Note: the PDK is modified. The flow below ran on ASAP7 with modified .lib files, in which the cells' delays, pin capacitances and power were randomly rescaled. The results are therefore not those of the original ASAP7. The other PDK files (.lef, .gds, wire RC) are unchanged.

===== config.mk =====
export PLATFORM = asap7
export DESIGN_NAME = onchip_frame_reader
export DESIGN_NICKNAME = d
export VERILOG_FILES = /design/src/rtl/onchip_frame_reader.sv
export SDC_FILE = /design/constraint.sdc
export NUM_CORES = 1
export LEC_CHECK = 0
export BUFFER_PORTS_ARGS = -buffer_cell BUFx2_ASAP7_75t_R
export CORE_MARGIN = 1
export CORE_UTILIZATION = 52
export CORNER = TC
export CTS_BUF_LIST = BUFx8_ASAP7_75t_R
export DETAILED_ROUTE_END_ITERATION = 6
export PLACE_DENSITY = 0.77
export SETUP_SLACK_MARGIN = 20.0
export SLEW_MARGIN = 20
export SYNTH_ARGS = -nofsm -noshare
export SYNTH_HDL_FRONTEND = slang
export SYNTH_SLANG_ARGS = --single-unit
export TC_NLDM_LIB_FILES = /design/modified/asap7sc7p5t_AO_RVT_TT_nldm_211120.lib /design/modified/asap7sc7p5t_INVBUF_RVT_TT_nldm_220122.lib /design/modified/asap7sc7p5t_OA_RVT_TT_nldm_211120.lib /design/modified/asap7sc7p5t_SIMPLE_RVT_TT_nldm_211120.lib /design/modified/asap7sc7p5t_SEQ_RVT_TT_nldm_220123.lib

===== constraint.sdc =====
# times in ps, capacitances in fF
create_clock -name clk -period 480 [get_ports clk]
set_clock_uncertainty 15 [all_clocks]
set_input_delay 24 -clock clk [delete_from_list [all_inputs] [get_ports clk]]
set_output_delay 24 -clock clk [all_outputs]
set_load 0.5 [all_outputs]

===== src/rtl/onchip_frame_reader.sv =====
// onchip_frame_reader: Avalon-MM read master that streams LEN words from on-chip
// RAM (read latency 1) as a single Avalon-ST packet through a small output FIFO.
module onchip_frame_reader #(
  parameter int ADDR_W     = 18,
  parameter int DATA_W     = 32,
  parameter int LEN_W      = 18,
  parameter int MEM_WORDS  = 163840,
  parameter int FIFO_DEPTH = 4
) (
  input  logic              clk,
  input  logic              reset_n,
  input  logic              start,
  input  logic [ADDR_W-1:0] base_addr,
  input  logic [LEN_W-1:0]  length,
  output logic              busy,
  output logic              done,
  output logic [ADDR_W-1:0] mem_address,
  output logic              mem_chipselect,
  output logic [3:0]        mem_byteenable,
  output logic              mem_clken,
  input  logic [DATA_W-1:0] mem_readdata,
  output logic [DATA_W-1:0] src_data,
  output logic              src_valid,
  input  logic              src_ready,
  output logic              src_sop,
  output logic              src_eop
);

  localparam int PTR_W = (FIFO_DEPTH > 1) ? $clog2(FIFO_DEPTH) : 1;
  localparam int CNT_W = PTR_W + 1;
  localparam logic [ADDR_W-1:0] LAST_ADDR = ADDR_W'(MEM_WORDS - 1);

  typedef enum logic [1:0] {
    S_IDLE,
    S_READ,
    S_DRAIN
  } state_e;

  state_e              state_q;
  logic                busy_q;
  logic                done_q;
  logic                cs_q;
  logic                rvalid_q;
  logic [ADDR_W-1:0]   addr_q;
  logic [ADDR_W-1:0]   next_q;
  logic [LEN_W-1:0]    remain_q;
  logic [LEN_W-1:0]    len_q;
  logic [LEN_W-1:0]    beat_q;

  logic [DATA_W-1:0]   fifo_mem_q [FIFO_DEPTH];
  logic [PTR_W-1:0]    wr_ptr_q;
  logic [PTR_W-1:0]    rd_ptr_q;
  logic [CNT_W-1:0]    count_q;

  logic                fifo_empty;
  logic                beat_fire;
  logic                last_beat;
  logic                push;
  logic                pop;
  logic [CNT_W:0]      used;
  logic                credit_ok;

  function automatic logic [ADDR_W-1:0] wrap_inc(input logic [ADDR_W-1:0] a);
    return (a == LAST_ADDR) ? '0 : a + ADDR_W'(1);
  endfunction

  assign busy           = busy_q;
  assign done           = done_q;
  assign mem_address    = addr_q;
  assign mem_chipselect = cs_q;
  assign mem_byteenable = 4'hF;
  assign mem_clken      = 1'b1;

  // Stream head: when the FIFO is empty the word returning from RAM is offered
  // directly, so first data appears the cycle after chipselect; if it is not
  // taken it is pushed and re-offered unchanged from the FIFO head.
  always_comb begin
    fifo_empty = (count_q == '0);
    src_valid  = !fifo_empty || rvalid_q;
    src_data   = fifo_empty ? mem_readdata : fifo_mem_q[rd_ptr_q];
    beat_fire  = src_valid && src_ready;
    last_beat  = (beat_q == (len_q - LEN_W'(1)));
    src_sop    = src_valid && (beat_q == '0);
    src_eop    = src_valid && last_beat;
    pop        = beat_fire && !fifo_empty;
    push       = rvalid_q && !(beat_fire && fifo_empty);
    // Words issued but not yet delivered: queued + returning + being issued.
    used       = (CNT_W+1)'(count_q) + (CNT_W+1)'(rvalid_q) + (CNT_W+1)'(cs_q);
    credit_ok  = (used < (CNT_W+1)'(FIFO_DEPTH));
  end

  // FIFO storage; contents need no reset since pointers define validity.
  always_ff @(posedge clk) begin
    if (push) begin
      fifo_mem_q[wr_ptr_q] <= mem_readdata;
    end
  end

  // FIFO pointers and occupancy.
  always_ff @(posedge clk or negedge reset_n) begin
    if (!reset_n) begin
      wr_ptr_q <= '0;
      rd_ptr_q <= '0;
      count_q  <= '0;
    end else begin
      if (push) wr_ptr_q <= wr_ptr_q + PTR_W'(1);
      if (pop)  rd_ptr_q <= rd_ptr_q + PTR_W'(1);
      count_q <= count_q + CNT_W'(push) - CNT_W'(pop);
    end
  end

  // Transfer FSM with read issue, beat counting and registered status outputs.
  always_ff @(posedge clk or negedge reset_n) begin
    if (!reset_n) begin
      state_q  <= S_IDLE;
      busy_q   <= 1'b0;
      done_q   <= 1'b0;
      cs_q     <= 1'b0;
      rvalid_q <= 1'b0;
      addr_q   <= '0;
      next_q   <= '0;
      remain_q <= '0;
      len_q    <= '0;
      beat_q   <= '0;
    end else begin
      done_q   <= 1'b0;
      cs_q     <= 1'b0;
      rvalid_q <= cs_q;
      if (beat_fire) begin
        beat_q <= last_beat ? '0 : beat_q + LEN_W'(1);
      end
      case (state_q)
        S_IDLE: begin
          if (start) begin
            if (length != '0) begin
              // First read is issued on the accepting edge; FIFO is empty here.
              busy_q   <= 1'b1;
              cs_q     <= 1'b1;
              addr_q   <= base_addr;
              next_q   <= wrap_inc(base_addr);
              remain_q <= length - LEN_W'(1);
              len_q    <= length;
              state_q  <= (length == LEN_W'(1)) ? S_DRAIN : S_READ;
            end else begin
              done_q <= 1'b1;
            end
          end
        end
        S_READ: begin
          if (credit_ok) begin
            cs_q     <= 1'b1;
            addr_q   <= next_q;
            next_q   <= wrap_inc(next_q);
            remain_q <= remain_q - LEN_W'(1);
            if (remain_q == LEN_W'(1)) begin
              state_q <= S_DRAIN;
            end
          end
        end
        S_DRAIN: begin
          if (beat_fire && last_beat) begin
            state_q <= S_IDLE;
            busy_q  <= 1'b0;
            done_q  <= 1'b1;
          end
        end
        default: state_q <= S_IDLE;
      endcase
    end
  end

endmodule


===== asap7_excerpts/config.mk =====
# Excerpt of asap7/config.mk
# The design's config.mk overrides what is set with ?=.
export DONT_USE_CELLS          = *x1p*_ASAP7* *xp*_ASAP7*
export DONT_USE_CELLS          += SDF* ICG*
export PLACE_DENSITY ?= 0.60
export MIN_ROUTING_LAYER       ?= M2
export MIN_CLK_ROUTING_LAYER   ?= M4
export MAX_ROUTING_LAYER       ?= M7

===== asap7_excerpts/tech.lef =====
# Excerpt of asap7/lef/asap7_tech_1x_201209.lef
LAYER M1
  TYPE ROUTING ;
  DIRECTION VERTICAL ;
  PITCH 0.036 ;
  WIDTH 0.018 ;
END M1
LAYER M2
  TYPE ROUTING ;
  DIRECTION HORIZONTAL ;
  WIDTH 0.018 ;
  PITCH 0.045 0.036 ;
END M2
LAYER M3
  TYPE ROUTING ;
  DIRECTION VERTICAL ;
  PITCH 0.036 ;
  WIDTH 0.018 ;
END M3
LAYER M4
  TYPE ROUTING ;
  DIRECTION HORIZONTAL ;
  PITCH 0.048 ;
  WIDTH 0.024 ;
END M4
LAYER M5
  TYPE ROUTING ;
  DIRECTION VERTICAL ;
  PITCH 0.048 ;
  WIDTH 0.024 ;
END M5
LAYER M6
  TYPE ROUTING ;
  DIRECTION HORIZONTAL ;
  PITCH 0.064 ;
  WIDTH 0.032 ;
END M6
LAYER M7
  TYPE ROUTING ;
  DIRECTION VERTICAL ;
  PITCH 0.064 ;
  WIDTH 0.032 ;
  TYPE ROUTING ;
  DIRECTION VERTICAL ;
END M7
# Excerpt of asap7/lef/asap7sc7p5t_28_R_1x_220121a.lef
SITE asap7sc7p5t
  CLASS CORE ;
  SIZE 0.054 BY 0.270 ;
END asap7sc7p5t

===== asap7_excerpts/setRC.tcl =====
# Excerpt of asap7/setRC.tcl
# Resistance in kohm and capacitance in fF, per um of wire. Final timing uses extracted values instead.
set_layer_rc -layer M2 -resistance 4.62311E-02 -capacitance 1.84542E-01
set_layer_rc -layer M3 -resistance 3.63251E-02 -capacitance 1.53955E-01
set_layer_rc -layer M4 -resistance 2.03083E-02 -capacitance 1.89434E-01
set_layer_rc -layer M5 -resistance 1.93005E-02 -capacitance 1.71593E-01
set_layer_rc -layer M6 -resistance 1.18619E-02 -capacitance 1.76146E-01
set_layer_rc -layer M7 -resistance 1.25311E-02 -capacitance 1.47030E-01
set_wire_rc -signal -resistance 3.23151E-02 -capacitance 1.73323E-01
set_wire_rc -clock -resistance 5.13971E-02 -capacitance 1.44549E-01

===== asap7_excerpts/modified/cells.lib =====
/* Modified .lib (not the original ASAP7 values) */
/* An excerpt, not the whole library; the values are the modified ones that the flow read. It holds,
   for a selection of cell families, the type with the most total area after synthesis of the first
   run. It also covers part of the worst setup path after synthesis of the first run. Delay tables
   are given for some arcs of that path, cut to the rows and columns near its slews and loads. Of an
   arc's conditions, only those that set its delay on the path are kept. Further tables are
   examples, with their first few index points only. All files have the units and conditions of the
   first. Everything else is left out. */
/* /design/modified/asap7sc7p5t_AO_RVT_TT_nldm_211120.lib (modified) */
library (asap7sc7p5t_AO_RVT_TT_nldm_211120) {
  delay_model : table_lookup;
  capacitive_load_unit (1,ff);
  leakage_power_unit : "1pW";
  time_unit : "1ps";
  voltage_unit : "1V";
  nom_voltage : 0.7;
  lu_table_template (delay_template_7x7_x1) {
    variable_1 : input_net_transition;
    variable_2 : total_output_net_capacitance;
  }
  power_lut_template (power_template_7x7_x1) {
    variable_1 : input_transition_time;
    variable_2 : total_output_net_capacitance;
  }
  cell (AO21x1_ASAP7_75t_R) {
    area : 0.08748;
    leakage_power () {
      value : 78.8665;
    }
    pin (Y) {
      direction : output;
      function : "(A1 * A2) + (B)";
      timing () {
        related_pin : "A1";
        timing_sense : positive_unate;
        timing_type : combinational;
        cell_rise (delay_template_7x7_x1) {
          index_1 ("5, 10");
          index_2 ("0.72, 1.44");
          values ( \
            "17.1651, 20.5341", \
            "18.3056, 21.6731" \
          );
        }
      }
      internal_power () {
        related_pin : "B";
        when : "(!A1 * !A2)";
        rise_power (power_template_7x7_x1) {
          index_1 ("5, 10, 20");
          index_2 ("0.72, 1.44, 2.88");
          values ( \
            "0.0768147, 0.0798958, 0.0824182", \
            "0.0736531, 0.0765601, 0.0791753", \
            "0.0705554, 0.0730054, 0.0763055" \
          );
        }
      }
    }
    pin (A1) {
      direction : input;
      capacitance : 0.733953;
    }
    pin (A2) {
      direction : input;
      capacitance : 0.752426;
    }
    pin (B) {
      direction : input;
      capacitance : 0.753373;
    }
  }
}
/* /design/modified/asap7sc7p5t_INVBUF_RVT_TT_nldm_220122.lib (modified) */
library (asap7sc7p5t_INVBUF_RVT_TT_nldm_211120) {
  lu_table_template (delay_template_7x7_x1) {
    variable_1 : input_net_transition;
    variable_2 : total_output_net_capacitance;
  }
  cell (BUFx2_ASAP7_75t_R) {
    area : 0.0729;
    leakage_power () {
      value : 113.234;
    }
    pin (Y) {
      direction : output;
      function : "A";
    }
    pin (A) {
      direction : input;
      capacitance : 0.571679;
    }
  }
  cell (BUFx6f_ASAP7_75t_R) {
    area : 0.1458;
    pin (Y) {
      direction : output;
      function : "A";
      timing () {
        related_pin : "A";
        timing_sense : positive_unate;
        timing_type : combinational;
        cell_fall (delay_template_7x7_x1) {
          index_1 ("20, 40");
          index_2 ("2.88, 5.76, 11.52");
          values ( \
            "27.4259, 30.2878, 35.1482", \
            "35.1831, 38.187, 43.2163" \
          );
        }
      }
    }
    pin (A) {
      direction : input;
      capacitance : 1.28707;
    }
  }
  cell (INVx1_ASAP7_75t_R) {
    area : 0.04374;
    leakage_power () {
      value : 42.9734;
    }
    pin (Y) {
      direction : output;
      function : "!A";
      timing () {
        related_pin : "A";
        timing_sense : negative_unate;
        timing_type : combinational;
        cell_rise (delay_template_7x7_x1) {
          index_1 ("5, 10");
          index_2 ("0.72, 1.44, 2.88");
          values ( \
            "6.42365, 9.15236, 14.4852", \
            "8.0904, 10.8028, 16.101" \
          );
        }
      }
    }
    pin (A) {
      direction : input;
      capacitance : 0.750113;
    }
  }
}
/* /design/modified/asap7sc7p5t_OA_RVT_TT_nldm_211120.lib (modified) */
library (asap7sc7p5t_OA_RVT_TT_nldm_211120) {
  lu_table_template (delay_template_7x7_x1) {
    variable_1 : input_net_transition;
    variable_2 : total_output_net_capacitance;
  }
  cell (OA211x2_ASAP7_75t_R) {
    area : 0.11664;
    leakage_power () {
      value : 142.601;
    }
    pin (Y) {
      direction : output;
      function : "(A1 * B * C) + (A2 * B * C)";
      timing () {
        related_pin : "A1";
        timing_sense : positive_unate;
        timing_type : combinational;
        cell_rise (delay_template_7x7_x1) {
          index_1 ("5, 10, 20");
          index_2 ("1.44, 2.88");
          values ( \
            "39.3343, 45.5941", \
            "41.441, 47.7088", \
            "46.0687, 52.3138" \
          );
        }
      }
    }
    pin (A1) {
      direction : input;
      capacitance : 0.566187;
    }
    pin (A2) {
      direction : input;
      capacitance : 0.599613;
    }
    pin (B) {
      direction : input;
      capacitance : 0.456822;
    }
    pin (C) {
      direction : input;
      capacitance : 0.469167;
    }
  }
}
/* /design/modified/asap7sc7p5t_SIMPLE_RVT_TT_nldm_211120.lib (modified) */
library (asap7sc7p5t_SIMPLE_RVT_TT_nldm_211120) {
  lu_table_template (delay_template_7x7_x1) {
    variable_1 : input_net_transition;
    variable_2 : total_output_net_capacitance;
  }
  power_lut_template (power_template_7x7_x1) {
    variable_1 : input_transition_time;
    variable_2 : total_output_net_capacitance;
  }
  cell (AND2x2_ASAP7_75t_R) {
    area : 0.08748;
    pin (Y) {
      direction : output;
      function : "(A * B)";
      timing () {
        related_pin : "A";
        timing_sense : positive_unate;
        timing_type : combinational;
        cell_fall (delay_template_7x7_x1) {
          index_1 ("10, 20");
          index_2 ("1.44, 2.88, 5.76");
          values ( \
            "31.284, 35.9333, 43.4811", \
            "36.6042, 41.0854, 48.6842" \
          );
        }
      }
      timing () {
        related_pin : "B";
        timing_sense : positive_unate;
        timing_type : combinational;
        cell_fall (delay_template_7x7_x1) {
          index_1 ("10, 20");
          index_2 ("1.44, 2.88");
          values ( \
            "29.805, 34.2857", \
            "35.0964, 39.548" \
          );
        }
      }
    }
    pin (A) {
      direction : input;
      capacitance : 0.468826;
    }
    pin (B) {
      direction : input;
      capacitance : 0.510532;
    }
  }
  cell (AND3x1_ASAP7_75t_R) {
    area : 0.08748;
    leakage_power () {
      value : 78.5928;
    }
    pin (Y) {
      direction : output;
      function : "(A * B * C)";
    }
    pin (A) {
      direction : input;
      capacitance : 0.572062;
    }
    pin (B) {
      direction : input;
      capacitance : 0.536425;
    }
    pin (C) {
      direction : input;
      capacitance : 0.535721;
    }
  }
  cell (MAJx2_ASAP7_75t_R) {
    area : 0.13122;
    leakage_power () {
      value : 133.716;
    }
    pin (Y) {
      direction : output;
      function : "(A * B) + (A * C) + (B * C)";
      timing () {
        related_pin : "A";
        timing_sense : positive_unate;
        timing_type : combinational;
        cell_rise (delay_template_7x7_x1) {
          index_1 ("5, 10, 20");
          index_2 ("1.44, 2.88, 5.76");
          values ( \
            "24.2052, 28.5004, 35.7932", \
            "25.8529, 30.1395, 37.432", \
            "29.4659, 33.7358, 41.0274" \
          );
        }
      }
    }
    pin (A) {
      direction : input;
      capacitance : 0.603594;
    }
    pin (B) {
      direction : input;
      capacitance : 1.13899;
    }
    pin (C) {
      direction : input;
      capacitance : 0.9686;
    }
  }
  cell (NAND2x1_ASAP7_75t_R) {
    area : 0.08748;
    leakage_power () {
      value : 62.9525;
    }
    pin (Y) {
      direction : output;
      function : "(!A) + (!B)";
      timing () {
        related_pin : "A";
        timing_sense : negative_unate;
        timing_type : combinational;
        cell_rise (delay_template_7x7_x1) {
          index_1 ("5, 10, 20");
          index_2 ("0.72, 1.44, 2.88");
          values ( \
            "13.2827, 17.0769, 24.4772", \
            "15.4784, 19.3971, 26.7727", \
            "20.1609, 24.0058, 31.4728" \
          );
        }
      }
    }
    pin (A) {
      direction : input;
      capacitance : 0.950576;
    }
    pin (B) {
      direction : input;
      capacitance : 0.950718;
    }
  }
  cell (NOR2x1_ASAP7_75t_R) {
    area : 0.08748;
    leakage_power () {
      value : 50.0583;
    }
    pin (Y) {
      direction : output;
      function : "(!A * !B)";
      timing () {
        related_pin : "A";
        timing_sense : negative_unate;
        timing_type : combinational;
        cell_rise (delay_template_7x7_x1) {
          index_1 ("5, 10, 20");
          index_2 ("0.72, 1.44");
          values ( \
            "14.6239, 19.0447", \
            "16.9931, 21.4488", \
            "20.7547, 25.7128" \
          );
        }
      }
      internal_power () {
        related_pin : "B";
        rise_power (power_template_7x7_x1) {
          index_1 ("5, 10");
          index_2 ("0.72, 1.44, 2.88");
          values ( \
            "0.184746, 0.188366, 0.190968", \
            "0.178889, 0.18446, 0.186005" \
          );
        }
      }
    }
    pin (A) {
      direction : input;
      capacitance : 1.01137;
    }
    pin (B) {
      direction : input;
      capacitance : 1.02735;
    }
  }
  cell (OR3x1_ASAP7_75t_R) {
    area : 0.08748;
    leakage_power () {
      value : 77.0535;
    }
    pin (Y) {
      direction : output;
      function : "(A) + (B) + (C)";
    }
    pin (A) {
      direction : input;
      capacitance : 0.668405;
    }
    pin (B) {
      direction : input;
      capacitance : 0.62496;
    }
    pin (C) {
      direction : input;
      capacitance : 0.625283;
    }
  }
  cell (OR5x1_ASAP7_75t_R) {
    area : 0.11664;
    pin (Y) {
      direction : output;
      function : "(A) + (B) + (C) + (D) + (E)";
      timing () {
        related_pin : "E";
        timing_sense : positive_unate;
        timing_type : combinational;
        cell_fall (delay_template_7x7_x1) {
          index_1 ("10, 20, 40");
          index_2 ("0.72, 1.44");
          values ( \
            "46.0648, 50.5405", \
            "47.9307, 52.4115", \
            "51.1289, 55.6233" \
          );
        }
      }
    }
    pin (A) {
      direction : input;
      capacitance : 0.583827;
    }
    pin (B) {
      direction : input;
      capacitance : 0.530724;
    }
    pin (C) {
      direction : input;
      capacitance : 0.528847;
    }
    pin (D) {
      direction : input;
      capacitance : 0.529559;
    }
    pin (E) {
      direction : input;
      capacitance : 0.571717;
    }
  }
  cell (TIEHIx1_ASAP7_75t_R) {
    area : 0.04374;
    leakage_power () {
      value : 0.868065;
    }
    pin (H) {
      direction : output;
      function : "1";
    }
  }
  cell (XNOR2x2_ASAP7_75t_R) {
    area : 0.16038;
    leakage_power () {
      value : 264.921;
    }
    pin (Y) {
      direction : output;
      function : "(A * B) + (!A * !B)";
      timing () {
        related_pin : "B";
        timing_sense : negative_unate;
        timing_type : combinational;
        when : "!A";
        cell_fall (delay_template_7x7_x1) {
          index_1 ("20, 40, 80");
          index_2 ("1.44, 2.88");
          values ( \
            "50.092, 54.8667", \
            "55.232, 60.0004", \
            "62.6063, 67.3403" \
          );
        }
      }
    }
    pin (A) {
      direction : input;
      capacitance : 0.992108;
    }
    pin (B) {
      direction : input;
      capacitance : 0.959155;
    }
  }
}
/* /design/modified/asap7sc7p5t_SEQ_RVT_TT_nldm_220123.lib (modified) */
library (asap7sc7p5t_SEQ_RVT_TT_nldm_220123) {
  lu_table_template (delay_template_7x7) {
    variable_1 : input_net_transition;
    variable_2 : total_output_net_capacitance;
  }
  power_lut_template (passive_power_template_7x1) {
    variable_1 : input_transition_time;
  }
  cell (DFFASRHQNx1_ASAP7_75t_R) {
    area : 0.37908;
    leakage_power () {
      value : 216.416;
    }
    pin (QN) {
      direction : output;
      function : "IQN";
      timing () {
        related_pin : "CLK";
        timing_sense : non_unate;
        timing_type : rising_edge;
        cell_rise (delay_template_7x7) {
          index_1 ("5, 10, 20");
          index_2 ("0.72, 1.44");
          values ( \
            "59.4918, 65.5082", \
            "61.4924, 67.5069", \
            "65.3847, 71.4192" \
          );
        }
      }
    }
    pin (CLK) {
      direction : input;
      capacitance : 0.495302;
      internal_power () {
        when : "(!D * !RESETN * !SETN * !QN)";
        rise_power (passive_power_template_7x1) {
          index_1 ("5, 10");
          values ( \
            "0.357799, 0.353905" \
          );
        }
      }
    }
    pin (D) {
      direction : input;
      capacitance : 0.600997;
    }
    pin (RESETN) {
      direction : input;
      capacitance : 0.791575;
    }
    pin (SETN) {
      direction : input;
      capacitance : 1.15501;
    }
    ff (IQN,IQNN) {
      clear : "!SETN";
      clocked_on : "CLK";
      next_state : "!D";
      preset : "!RESETN";
    }
  }
}

Results with the modified .lib:
=== Yosys cells after proc, flatten, opt, wreduce, memory -nomap -nowiden ===
Memory sizes are Yosys's and may differ from the RTL's.
Cells that the tools add are included.

* Logic and storage cells: 96
* Bits in writable memories: 128
* Input bits: 72
* Memories: 1
* Register bits after elaboration: 103

{| class="wikitable"
|+ Memories
! name !! depth !! bits a word !! rd ports !! clocked after memory_dff !! write ports !! line !! RTL
|-
| fifo_mem_q || 4 || 32 || 1 || 0 || 1 || 50 || <nowiki>logic [DATA_W-1:0] fifo_mem_q [FIFO_DEPTH];</nowiki>
|}

* Order comparisons: 1
* Reduce and logical (&&, ||, !) cells: 20
* Equality and inequality tests: 12
* Add/sub/neg operators: 12
* Multiplexer cells: 37

{| class="wikitable"
|+ Operators by type and width
! kind !! number
|-
| $mux 18 || 12
|-
| $pmux 18 s2 || 3
|-
| $add 18x1->18 const B || 3
|-
| $sub 18x1->18 const B || 3
|-
| $eq 18x1->1 const B || 2
|-
| $eq 18x18->1 const B || 2
|-
| $mux 32 || 1
|-
| $eq 18x18->1 || 1
|-
| $logic_not 18->1 || 1
|-
| $reduce_bool 18->1 || 1
|-
| $mux 2 || 6
|-
| $mux 1 || 11
|-
| $ne 2x2->1 const B || 5
|-
| $reduce_and 4->1 || 2
|-
| $logic_and 1x1->1 || 7
|-
| $pmux 1 s2 || 3
|-
| $pmux 2 s3 || 1
|-
| $reduce_and 5->1 || 1
|-
| $add 2x1->2 const B || 2
|-
| $add 3x1->4 || 1
|-
| $add 4x1->4 || 1
|-
| $lt 4x3->1 const B || 1
|-
| $reduce_bool 2->1 || 2
|-
| $add 3x1->3 || 1
|-
| 8 further kinds || 9
|}

=== Longest topological paths before layout ===
Gate-level depths: netlist of the first run.

* Word-level depth: 9
* Gate-level depth with buffers: 10
* Depth with buffers taken out: 8

=== Worst setup path after synthesis of the first run ===
Ideal clock, no wire load.

* Path kind: register to register
* Start point: register len_q[8]
* End point: register beat_q[11]
* Setup slack: -48.0 ps
* Cell stages (with the launch flop): 10
* Data arrival time: 502.9 ps
* Buffers on the path: 2
* Period minus slack after synthesis: 528.0 ps
* Path through: DFFASRHQNx1 BUFx6f AND5x2 AND5x1 XNOR2x2 AND2x2 OR5x1 OR5x2 BUFx6f AND2x2

* Longest elaborated chain between the ends: 3

{| class="wikitable"
|+ RTL lines
! element !! line !! RTL
|-
| start: declaration || 47 || <nowiki>logic [LEN_W-1:0] len_q;</nowiki>
|-
| start signal: assignment || 142 || <nowiki>len_q <= length;</nowiki>
|-
| $sub 18x1->18 || 82 || <nowiki>last_beat = (beat_q == (len_q - LEN_W'(1)));</nowiki>
|-
| $eq 18x18->1 || 82 ||
|-
| $mux 18 || 130 || <nowiki>beat_q <= last_beat ? '0 : beat_q + LEN_W'(1);</nowiki>
|-
| end signal: assignment || 130 ||
|-
| end: declaration || 48 || <nowiki>logic [LEN_W-1:0] beat_q;</nowiki>
|}

No other way between the ends.
A chain may end at the register's enable or synchronous reset.

=== Worst setup path after layout of the first run ===
* Start point: register len_q[0]
* End point: output src_eop

* Longest elaborated chain between the ends: 3

{| class="wikitable"
|+ RTL lines
! element !! line !! RTL
|-
| $sub 18x1->18 || 82 ||
|-
| $eq 18x18->1 || 82 ||
|-
| $logic_and 1x1->1 || 84 || <nowiki>src_eop = src_valid && last_beat;</nowiki>
|-
| end: declaration || 26 || <nowiki>output logic src_eop</nowiki>
|}

No other way between the ends.

=== Cells and area after synthesis of the first run, for the excerpt's cell types ===
{| class="wikitable"
|+ Cells by type
! cell !! number !! total area (µm²)
|-
| DFFASRHQNx1 || 103 || 39.045
|-
| AO21x1 || 192 || 16.796
|-
| NOR2x1 || 168 || 14.697
|-
| OA211x2 || 91 || 10.614
|-
| NAND2x1 || 109 || 9.535
|-
| BUFx2 || 96 || 6.998
|-
| XNOR2x2 || 37 || 5.934
|-
| INVx1 || 125 || 5.468
|-
| OR3x1 || 61 || 5.336
|-
| AND3x1 || 45 || 3.937
|-
| AND2x2 || 24 || 2.100
|-
| OR5x1 || 12 || 1.400
|-
| BUFx6f || 4 || 0.583
|-
| MAJx2 || 3 || 0.394
|-
| TIEHIx1 || 1 || 0.044
|-
| types not in the excerpt (24) || 374 || 66.529
|-
| total || 1445 || 189.409
|}

=== Worst setup path after synthesis of the first run, arc by arc ===
Ideal clock, no wire load.

* Path kind: register to register
* Launch clock arrival: 0.0 ps

{| class="wikitable"
|+ Arc by arc
! cell !! timing arc !! transitions !! input transition (ps) !! fanout !! load capacitance (fF) !! cell delay (ps) !! arrival at the output (ps)
|-
| DFFASRHQNx1 || CLK to QN || rise to rise || 0.0 || 1 || 1.29 || 62.2 || 62.2
|-
| BUFx6f || A to Y || rise to rise || 28.7 || 8 || 6.38 || 32.0 || 94.2
|-
| AND5x2 || C to Y || rise to rise || 18.3 || 7 || 4.08 || 67.7 || 161.9
|-
| AND5x1 || C to Y || rise to rise || 41.4 || 3 || 3.14 || 79.5 || 241.3
|-
| XNOR2x2 || B to Y || rise to fall || 53.6 || 1 || 0.51 || 54.7 || 296.0
|-
| AND2x2 || B to Y || fall to fall || 12.7 || 3 || 1.81 || 32.4 || 328.4
|-
| OR5x1 || E to Y || fall to fall || 17.7 || 1 || 0.57 || 46.6 || 375.0
|-
| OR5x2 || E to Y || fall to fall || 14.9 || 5 || 3.58 || 64.3 || 439.2
|-
| BUFx6f || A to Y || fall to fall || 27.9 || 10 || 5.14 || 32.8 || 472.0
|-
| AND2x2 || A to Y || fall to fall || 14.3 || 1 || 0.60 || 30.9 || 502.9
|}

* Data arrival time: 502.9 ps
* Data required time: 454.9 ps
* Setup slack: -48.0 ps

Results with the modified .lib:
==> results of run 1 <==
-- stage by stage --
step                power [mW]  instances  hold slack, ps  cell area (sq um)
finish                    4.58       2154            3.77                244
detailed placement        3.65       1804            35.5                209
CTS                       4.53       2153           0.629                243
global placement          3.63       1804            34.4                209
global route              4.71       2154           0.304                244
floorplan                 3.27       1552           -15.5                195
-- synthesized netlist by cell type --
cell         instances
AOI211x1             4
OA21x2              52
OA22x2               1
AO32x1               8
AO21x1             192
OAI21x1             27
BUFx6f               4
OAI22x1              5
NOR2x1             168
OR3x1               61
NAND3x1              4
XOR2x2              18
OR2x2               15
BUFx3                2
DFFHQNx1           128
OA211x2             91
AND2x2              24
MAJx2                3
XNOR2x2             37
AO22x1               1
AOI21x1             34
AOI22x1             16
FAx1                 1
NAND2x1            109
AND3x2               1
NOR3x1               1
AND3x1              45
OR5x2                1
XNOR2x1              1
OR5x1               12
OR4x1               19
INVx1              125
AND5x2               1
DFFASRHQNx1        103
AND5x1              11
BUFx2               96
TIEHIx1              1
AND4x1              22
BUFx12f              1
-- timing repair --
item | 4_1_cts | 5_1_grt
gates cloned | 12 | 0
endpoints found under the setup margin | 55 | 77
pin swaps | 110 | 54
hold buffers | 272 | 0
gates resized for setup | 108 | 22
setup buffers | 14 | 1
endpoints found under the hold margin | 291 | 0
-- registers in the layout, summed over array words and instances (netlist names), 3 cells and up --
| signal | flops |
|---|---|
| count_q | 3 |
| mem_address | 18 |
| len_q | 18 |
| beat_q | 18 |
| next_q | 18 |
| fifo_mem_q | 128 |
| remain_q | 18 |
-- where the power goes --
part	total (mW)	switching, mW	internal, mW
Sequential	1.67	0.280	1.39
Clock	0.532	0.221	0.311
Combinational	2.37	1.06	1.31
Total	4.58	1.56	3.02
-- per-layer routing --
layer  vias to the layer above  wire length, um  track usage
M3                         905             2190        0.249
M5                           2              129       0.0220
M4                         123              450       0.0240
M6                           0                0            0
M1                        5946                -            -
M2                        8320             1470        0.255
M7                           -                0            0
-- placed cells by master (no fill, tap or decap), types with 5 or more instances in the layout --
master       synthesis  layout
BUFx2               96     364
AO21x1             192     192
NOR2x1             168     168
INVx1              125     137
DFFHQNx1           128     128
BUFx3                2     112
TIEHIx1              1     108
DFFASRHQNx1        103     103
OA211x2             91      91
NAND2x1            109      63
OR3x1               61      61
OA21x2              52      52
NAND2x2              0      46
AND3x1              45      43
XNOR2x2             37      37
AOI21x1             34      34
BUFx8                0      34
OAI21x1             27      27
AND4x1              22      21
OR4x1               19      19
AND2x2              24      18
XOR2x2              18      18
BUFx6f               4      17
AOI22x1             16      16
OR2x2               15      15
OR5x1               12      12
AND5x1              11       9
AO32x1               8       8
BUFx12f              1       8
AND2x4               0       6
OAI22x1              5       5
-- worst max-delay path: stages, from the launching register on --
cell	delay, ps
DFFASRHQNx1	71
AND4x2	70
BUFx6f	33
BUFx6f	26
AND4x1	51
OAI21x1	23
AO21x1	29
OR5x1	42
OR4x1	43
NOR2x1	21
BUFx3	26
-- cell families (layout without fill, tap and decap cells) --
family | Yosys count | after routing | synth area share
and+or+nand+nor | 494 | 494 | 0.238
AOI/OAI and AO/OA | 431 | 431 | 0.237
DFF | 231 | 231 | 0.403
buffers and inverters | 228 | 690 | 0.0712
xor gates and xnor gates | 56 | 56 | 0.0475
adders and majority gates | 4 | 4 | 0.00316
other | 1 | 108 | 0.000231
-- worst max path at each step --
stage              from          to  slack (ps)  cells past startpoint
6_report       len_q[0]     src_eop        -106                     10
5_1_grt        len_q[1]     src_eop        -127                     10
4_1_cts        len_q[1]     src_eop        -113                     10
3_5_place_dp   len_q[3]  beat_q[13]         -19                      9
3_3_place_gp   len_q[3]  beat_q[17]         -15                      9
2_1_floorplan  len_q[8]  beat_q[17]         -25                      9
-- area by class of cell --
cell class | count | area, sq um
Clock buffer | 33 | 5.77
Clock inverter | 18 | 0.933
Fill cell | 1652 | 115
Inverter | 125 | 5.51
Multi-Input combinational cell | 985 | 103
Sequential cell | 231 | 76.4
Tap cell | 140 | 4.08
Tie cell | 108 | 4.72
Timing Repair Buffer | 514 | 43.7
==> impl_metrics.env, run 1 <==
export IMPL_start_util=0.527
export IMPL_die_height_um=21.1
export IMPL_peakVddDrop_mv=6.01
export IMPL_drive_gt1_frac=0.421
export IMPL_finalMaxSlewViolations=0
export IMPL_maxCapViolations=0
export IMPL_cp_arrival_ps=547
export IMPL_num_rows=70
export IMPL_clk_latency_ps=115
export IMPL_start_kind="flip-flop"
export IMPL_rr_startpoint="len_q[1]"
export IMPL_regToRegSetupSlack_ps=-28
export IMPL_synth_top_area_frac=0.206
export IMPL_timing_final_ws_setup_ps=-106
export IMPL_violations="setup timing"
export IMPL_period_needed_ps=586
export IMPL_required_ps=441
export IMPL_finalHoldViolCount=0
export IMPL_fin_util=0.680
export IMPL_crit_type="flip-flop to primary output"
export IMPL_rsz0062_at_grt="yes"
export IMPL_synth_seq_cells=231
export IMPL_syn_to_final_growth_pct=28.9
export IMPL_gr_total_overflow=0
export IMPL_drtIter0Drc=321
export IMPL_drc=0
export IMPL_tightest_slew_ps=205
export IMPL_synth_top_area_cell="DFFASRHQNx1"
export IMPL_reg2reg_to="beat_q[13]"
export IMPL_numCtsBuffers=28
export IMPL_cts_root_buf="BUFx8"
export IMPL_gp_congestion=0.567
export IMPL_pre_cts_ws_ps=-18.8
export IMPL_grt_pass1_vias=14200
export IMPL_nNetsFinal=2066
export IMPL_synthDistinctLibCells=39
export IMPL_ant_nets=0
export IMPL_seq_area_frac_synth=0.403
export IMPL_power_density_nw_per_um2=18800
export IMPL_portBuffers=127
export IMPL_setup_viol=43
export IMPL_num_antenna_cells=0
export IMPL_grt_first_pass_wirelength_mm=6.76
export IMPL_die_area_sq_um=445
export IMPL_clock_path_buffers=3
export IMPL_cts_tree="built"
export IMPL_fmax_mhz=1710
export IMPL_endpoint_kind="primary output"
export IMPL_slew_headroom=0.358
export IMPL_synth_warnings=1
export IMPL_viasPerCell=7.10
export IMPL_avgSynthCellArea_sq_um=0.131
export IMPL_track_usage=0.114
export IMPL_grt_max_degree=53
export IMPL_ff2ff_path_depth=10
export IMPL_firstDrtPassIters=4
export IMPL_path_max_fanout=8
export IMPL_p_leak_nw=150
export IMPL_io_pins=133
export IMPL_avgRoutedWirePerCell_um=1.97
export IMPL_die_w_um=21.1
export IMPL_worstHoldPathType="primary input to async pin"
export IMPL_cts_sinks=231
export IMPL_fin_crit_sh=1.22
export IMPL_fp_coreArea_sq_um=359
export IMPL_vias=15300
export IMPL_dp_hpwl_mm=2.50
export IMPL_cts_clk_slew_worst_paths_ps=21
export IMPL_status="finished with violations"
export IMPL_tns_ps=-655
export IMPL_synth_cells=1445
export IMPL_synth_cell_area_sq_um=189
export IMPL_cts_max_level=1
export IMPL_synthTopCellsByArea="DFFASRHQNx1 (21%), DFFHQNx1 (20%), AO21x1 (8.9%), NOR2x1 (7.8%), OA211x2 (5.6%)"
export IMPL_wirelength_mm=4.24
Note: power is estimated with default switching activity, not from simulation.
==> run 2, diff against run 1 <==
BUFFER_PORTS_ARGS = unset   (was -buffer_cell BUFx2_ASAP7_75t_R)
DONT_BUFFER_PORTS = 1   (was unset)
PLACE_DENSITY = 0.73   (was 0.77)
Results with the modified .lib:
==> run 2 against run 1 <==
Compared with the run above: clock power rose by 13%; total power fell by 4.1%; die area did not move; final area fell by 2.5%; sequential share of layout area rose by 0.79 points; sequential power barely moved; non-clock buffer count fell by 28; the flow still finishes with violations (setup timing); setup slack improved by 15 ps; cell count fell by 1.3%; sequential cell count did not move; routed wire length fell by 2.2%; count of clock-buffer cells in the layout rose by 8.
==> impl_metrics.env, run 2 (synthesis results as in run 1) <==
export IMPL_regMostFlops="fifo_mem_q"
export IMPL_endpoint_kind="primary output"
export IMPL_drc=0
export IMPL_num_rows=70
export IMPL_power_frac_comb=0.487
export IMPL_maxCapViolations=0
export IMPL_largest_register_ffs=128
export IMPL_drive_gt1_frac=0.393
export IMPL_drtIter0Drc=310
export IMPL_track_usage=0.106
export IMPL_numCtsBuffers=28
export IMPL_clock_path_buffers=3
export IMPL_num_antenna_cells=0
export IMPL_cts_max_level=1
export IMPL_path_max_fanout=6
export IMPL_grt_pass1_vias=13600
export IMPL_whs_ps=1.44
export IMPL_grt_first_pass_wirelength_mm=6.34
export IMPL_final_common_cell="BUFx2"
export IMPL_ant_nets=0
export IMPL_die_area_sq_um=445
export IMPL_grt_max_degree=104
export IMPL_timing_final_ws_setup_ps=-91.2
export IMPL_worstHoldPathType="primary input to async pin"
export IMPL_start_kind="flip-flop"
export IMPL_viasPerCell=7.14
export IMPL_die_w_um=21.1
export IMPL_required_ps=441
export IMPL_setup_viol=17
export IMPL_finalPower_mw=4.39
export IMPL_wirelength_mm=4.14
export IMPL_start_util=0.527
export IMPL_slew_headroom=0.244
export IMPL_final_cell_mix="BUFx2 (407), AO21x1 (192), NOR2x1 (168), INVx1 (130), DFFHQNx1 (128)"
export IMPL_cts_root_buf="BUFx8"
export IMPL_rsz0062_at_grt="yes"
export IMPL_internal_power_mw=2.91
export IMPL_violations="setup timing"
export IMPL_finalHoldViolCount=0
export IMPL_crit_type="flip-flop to primary output"
export IMPL_avgRoutedWirePerCell_um=1.95
export IMPL_period_needed_ps=571
export IMPL_ff2ff_path_depth=8
export IMPL_peakVddDrop_mv=6.61
export IMPL_gp_congestion=0.579
export IMPL_fp_coreArea_sq_um=359
export IMPL_fmax_mhz=1750
export IMPL_vias=15200
export IMPL_io_pins=133
export IMPL_gr_total_overflow=0
export IMPL_pre_cts_ws_ps=-26.8
export IMPL_power_frac_clock=0.137
export IMPL_status="finished with violations"
export IMPL_die_height_um=21.1
export IMPL_p_leak_nw=144
export IMPL_tightest_slew_ps=242
export IMPL_fin_util=0.663
export IMPL_firstDrtPassIters=4
export IMPL_cp_arrival_ps=532
export IMPL_dp_hpwl_mm=2.39
export IMPL_power_switching_share=0.337
export IMPL_power_switching_mw=1.48
export IMPL_pwr_share_seq=0.376
export IMPL_cts_clk_slew_worst_paths_ps=22
export IMPL_cts_sinks=231
export IMPL_power_density_nw_per_um2=18400
export IMPL_fin_crit_sh=1.19
export IMPL_clk_latency_ps=115
export IMPL_syn_to_final_growth_pct=25.7
export IMPL_nNetsFinal=2038
export IMPL_cts_tree="built"
export IMPL_finalMaxSlewViolations=0
export IMPL_portBuffers=0
[run 2: cell count changes in the layout (fill, tap and decap cells not counted), sizes merged]
cell | previous run | this run
INV | 143 | 136
BUF | 547 | 527
[run 2: stage by stage]
step / cells / cell area (sq um) / TNS [ps]
floorplan: 1552 / 195 / -246
global placement: 1655 / 198 / -287
detailed placement: 1655 / 198 / -325
CTS: 2050 / 231 / -394
global route: 2127 / 238 / -783
finish: 2127 / 238 / -615
[run 2: power groups by stage]
stage / Sequential [mW] / Combinational, mW / Clock, mW
2_1_floorplan: 1.67 / 1.60 / 0
3_5_place_dp: 1.68 / 1.79 / 0
3_3_place_gp: 1.67 / 1.77 / 0
4_1_cts: 1.65 / 2.04 / 0.604
6_report: 1.65 / 2.14 / 0.600
5_1_grt: 1.67 / 2.23 / 0.625
[run 2: routing by layer]
layer  vias up  GRT usage  routed length (um)
M3        1006      0.225                2090
M7           -   0.000129                   0
M5           0     0.0167                 107
M6           0          0                   0
M2        8172      0.244                1460
M1        5891          -                   -
M4         119     0.0291                 478
[run 2: worst paths after layout]
check	start	to	slack (ps)
hold / removal	reset_n	remain_q[12]	1
setup reg to reg	len_q[0]	beat_q[4]	-41
hold reg to reg	mem_address[14]	mem_address[14]	54
min in group clk	length[13]	remain_q[13]	4
setup / recovery	len_q[0]	src_eop	-91
max in group asynchronous	reset_n	mem_address[10]	364
[run 2: area by class of cell]
type	instances	area, sq um
tie cells	108	4.72
multi-input cells	985	100
fillers	1689	121
inverters	125	5.51
clock buffers	41	7.17
clock inverters	11	0.583
well taps	140	4.08
flip-flops and latches	231	76.4
repair buffers	486	39.4
[run 2: worst max-delay path, stage by stage, from the launching register on]
cell,delay [ps]
DFFASRHQNx1,72
AND4x2,77
AND5x2,70
XNOR2x2,52
AND2x4,30
OR5x1,50
OR4x1,44
NOR2x1,21
[run 2: timing repair]
action | in CTS | in global routing
hold buffers | 343 | 66
setup endpoints to repair | 51 | 59
pin swaps | 2 | 12
gates cloned | 0 | 3
hold endpoints to repair | 316 | 45
setup buffers | 0 | 8
==> run 3, diff against run 2 <==
--- a/constraint.sdc
+++ b/constraint.sdc
@@ -4,3 +4,3 @@
 set_input_delay 24 -clock clk [delete_from_list [all_inputs] [get_ports clk]]
 set_output_delay 24 -clock clk [all_outputs]
-set_load 0.5 [all_outputs]
+set_load 1 [all_outputs]
Results with the modified .lib:
==> run 3 against run 2 <==
Compared with the run above: worst hold slack improved by 2.8 ps; critical path type unchanged; the flow still finishes with violations (setup timing); final area is 2.1% higher; total power is 4.1% higher; maximum frequency up 0.72%; via count rose by 1.2%.
==> impl_metrics.env, run 3 (synthesis results as in run 1) <==
export IMPL_cts_clk_slew_worst_paths_ps=22
export IMPL_fin_util=0.677
export IMPL_wirelength_mm=4.41
export IMPL_finalHoldViolCount=0
export IMPL_crit_type="flip-flop to primary output"
export IMPL_syn_to_final_growth_pct=28.4
export IMPL_num_antenna_cells=0
export IMPL_num_rows=70
export IMPL_track_usage=0.109
export IMPL_path_buf_inv=0
export IMPL_cts_sinks=231
export IMPL_ff2ff_path_depth=8
export IMPL_period_needed_ps=567
export IMPL_clk_latency_ps=114
export IMPL_fp_coreArea_sq_um=359
export IMPL_fmax_mhz=1760
export IMPL_tightest_slew_ps=205
export IMPL_drive_gt1_frac=0.410
export IMPL_die_height_um=21.1
export IMPL_avgRoutedWirePerCell_um=2.05
export IMPL_start_kind="flip-flop"
export IMPL_io_pins=133
export IMPL_rsz0062_at_grt="yes"
export IMPL_tns_ps=-507
export IMPL_viasPerCell=7.14
export IMPL_violations="setup timing"
export IMPL_dp_hpwl_mm=2.39
export IMPL_start_util=0.527
export IMPL_clock_path_buffers=3
export IMPL_numCtsBuffers=29
export IMPL_peakVddDrop_mv=6.53
export IMPL_nNetsFinal=2061
export IMPL_path_max_fanout=5
export IMPL_pre_cts_ws_ps=-22.6
export IMPL_timing_final_ws_setup_ps=-87.1
export IMPL_firstDrtPassIters=4
export IMPL_portBuffers=0
export IMPL_worstHoldPathType="primary input to flip-flop"
export IMPL_cp_depth=7
export IMPL_status="finished with violations"
export IMPL_gr_total_overflow=0
export IMPL_grt_first_pass_wirelength_mm=6.49
export IMPL_finalMaxSlewViolations=0
export IMPL_grt_max_degree=104
export IMPL_gp_congestion=0.575
export IMPL_finalPower_mw=4.57
export IMPL_maxCapViolations=0
export IMPL_cts_max_level=1
export IMPL_vias=15400
export IMPL_cts_root_buf="BUFx8"
export IMPL_largest_register_ffs=128
export IMPL_cp_arrival_ps=528
export IMPL_drtIter0Drc=388
export IMPL_fin_crit_sh=1.18
export IMPL_slowest_delay_ps=75
export IMPL_slew_headroom=0.361
export IMPL_hold_depth=5
export IMPL_p_leak_nw=150
export IMPL_grt_pass1_vias=13700
export IMPL_endpoint_kind="primary output"
export IMPL_path_cells="AND4x2 > AND5x2 > XNOR2x2 > AND2x4 > OR5x1 > OR4x1 > NOR2x1"
export IMPL_ant_nets=0
export IMPL_regMostFlops="fifo_mem_q"
export IMPL_required_ps=441
export IMPL_drc=0
export IMPL_whs_ps=4.24
export IMPL_cp_top_family="simple AND/OR/NAND/NOR gates"
export IMPL_slowest_stage="AND4x2"
export IMPL_die_area_sq_um=445
export IMPL_die_w_um=21.1
export IMPL_cts_tree="built"
export IMPL_final_cell_mix="BUFx2 (422), AO21x1 (192), NOR2x1 (168), DFFHQNx1 (128), INVx1 (127)"
export IMPL_power_density_nw_per_um2=18800
export IMPL_final_common_cell="BUFx2"
export IMPL_setup_viol=17
[run 3: cell count changes in the layout (fill, tap and decap cells not counted), sizes merged]
| cell | before | now |
|---|---|---|
| BUF | 527 | 547 |
| INV | 136 | 140 |
[run 3: path summary, 6_finish.rpt]
| check | start | end | slack, ps |
|---|---|---|---|
| max | len_q[0] | src_eop | -87 |
| min | length[0] | remain_q[1] | 4 |
| max reg2reg | len_q[0] | beat_q[17] | -33 |
| min reg2reg | mem_address[15] | mem_address[15] | 54 |
| max in group asynchronous | reset_n | beat_q[10] | 374 |
| min in group asynchronous | reset_n | remain_q[11] | 6 |
[run 3: power breakdown]
group	total (mW)	switching, mW	internal (mW)
Sequential	1.66	0.269	1.39
Combinational	2.31	1.07	1.25
Clock	0.592	0.228	0.364
Total	4.57	1.57	3.01
[run 3: per-layer routing]
metal  up-vias  GRT usage  wire, um
M7           -          0         0
M6           0          0         0
M5           0     0.0163        98
M4         108     0.0270       477
M3        1000      0.232      2240
M2        8317      0.253      1590
M1        5939          -         -
[run 3: area by class of cell]
class / instances / area (sq um)
multi-input combinational: 985 / 101
tie: 108 / 4.72
clock inverter: 15 / 0.875
fill: 1654 / 116
inverter: 125 / 5.53
timing repair buffer: 508 / 43.4
clock buffer: 39 / 6.82
tap: 140 / 4.08
sequential: 231 / 76.4
[run 3: worst register-to-register path, stage delays in order (launching register included)]
cell and delay, ps:
DFFASRHQNx1 73, AND4x2 75, AND5x2 70, XNOR2x2 51, AND2x4 30, BUFx6f 24, OR5x1 45, OR5x2 74
AND2x4 49
[run 3: what timing repair did]
| item | CTS | global route |
|---|---|---|
| pin swaps | 11 | 53 |
| hold buffers | 345 | 79 |
| setup endpoints to repair | 51 | 59 |
| gates cloned | 2 | 13 |
| endpoints found under the hold margin | 316 | 48 |
| setup buffers | 5 | 2 |
[run 3: stage by stage]
step	cells	cell area, sq um
2_1_floorplan	1552	195
3_3_place_gp	1651	198
3_5_place_dp	1651	198
4_1_cts	2057	233
5_1_grt	2151	243
6_report	2151	243
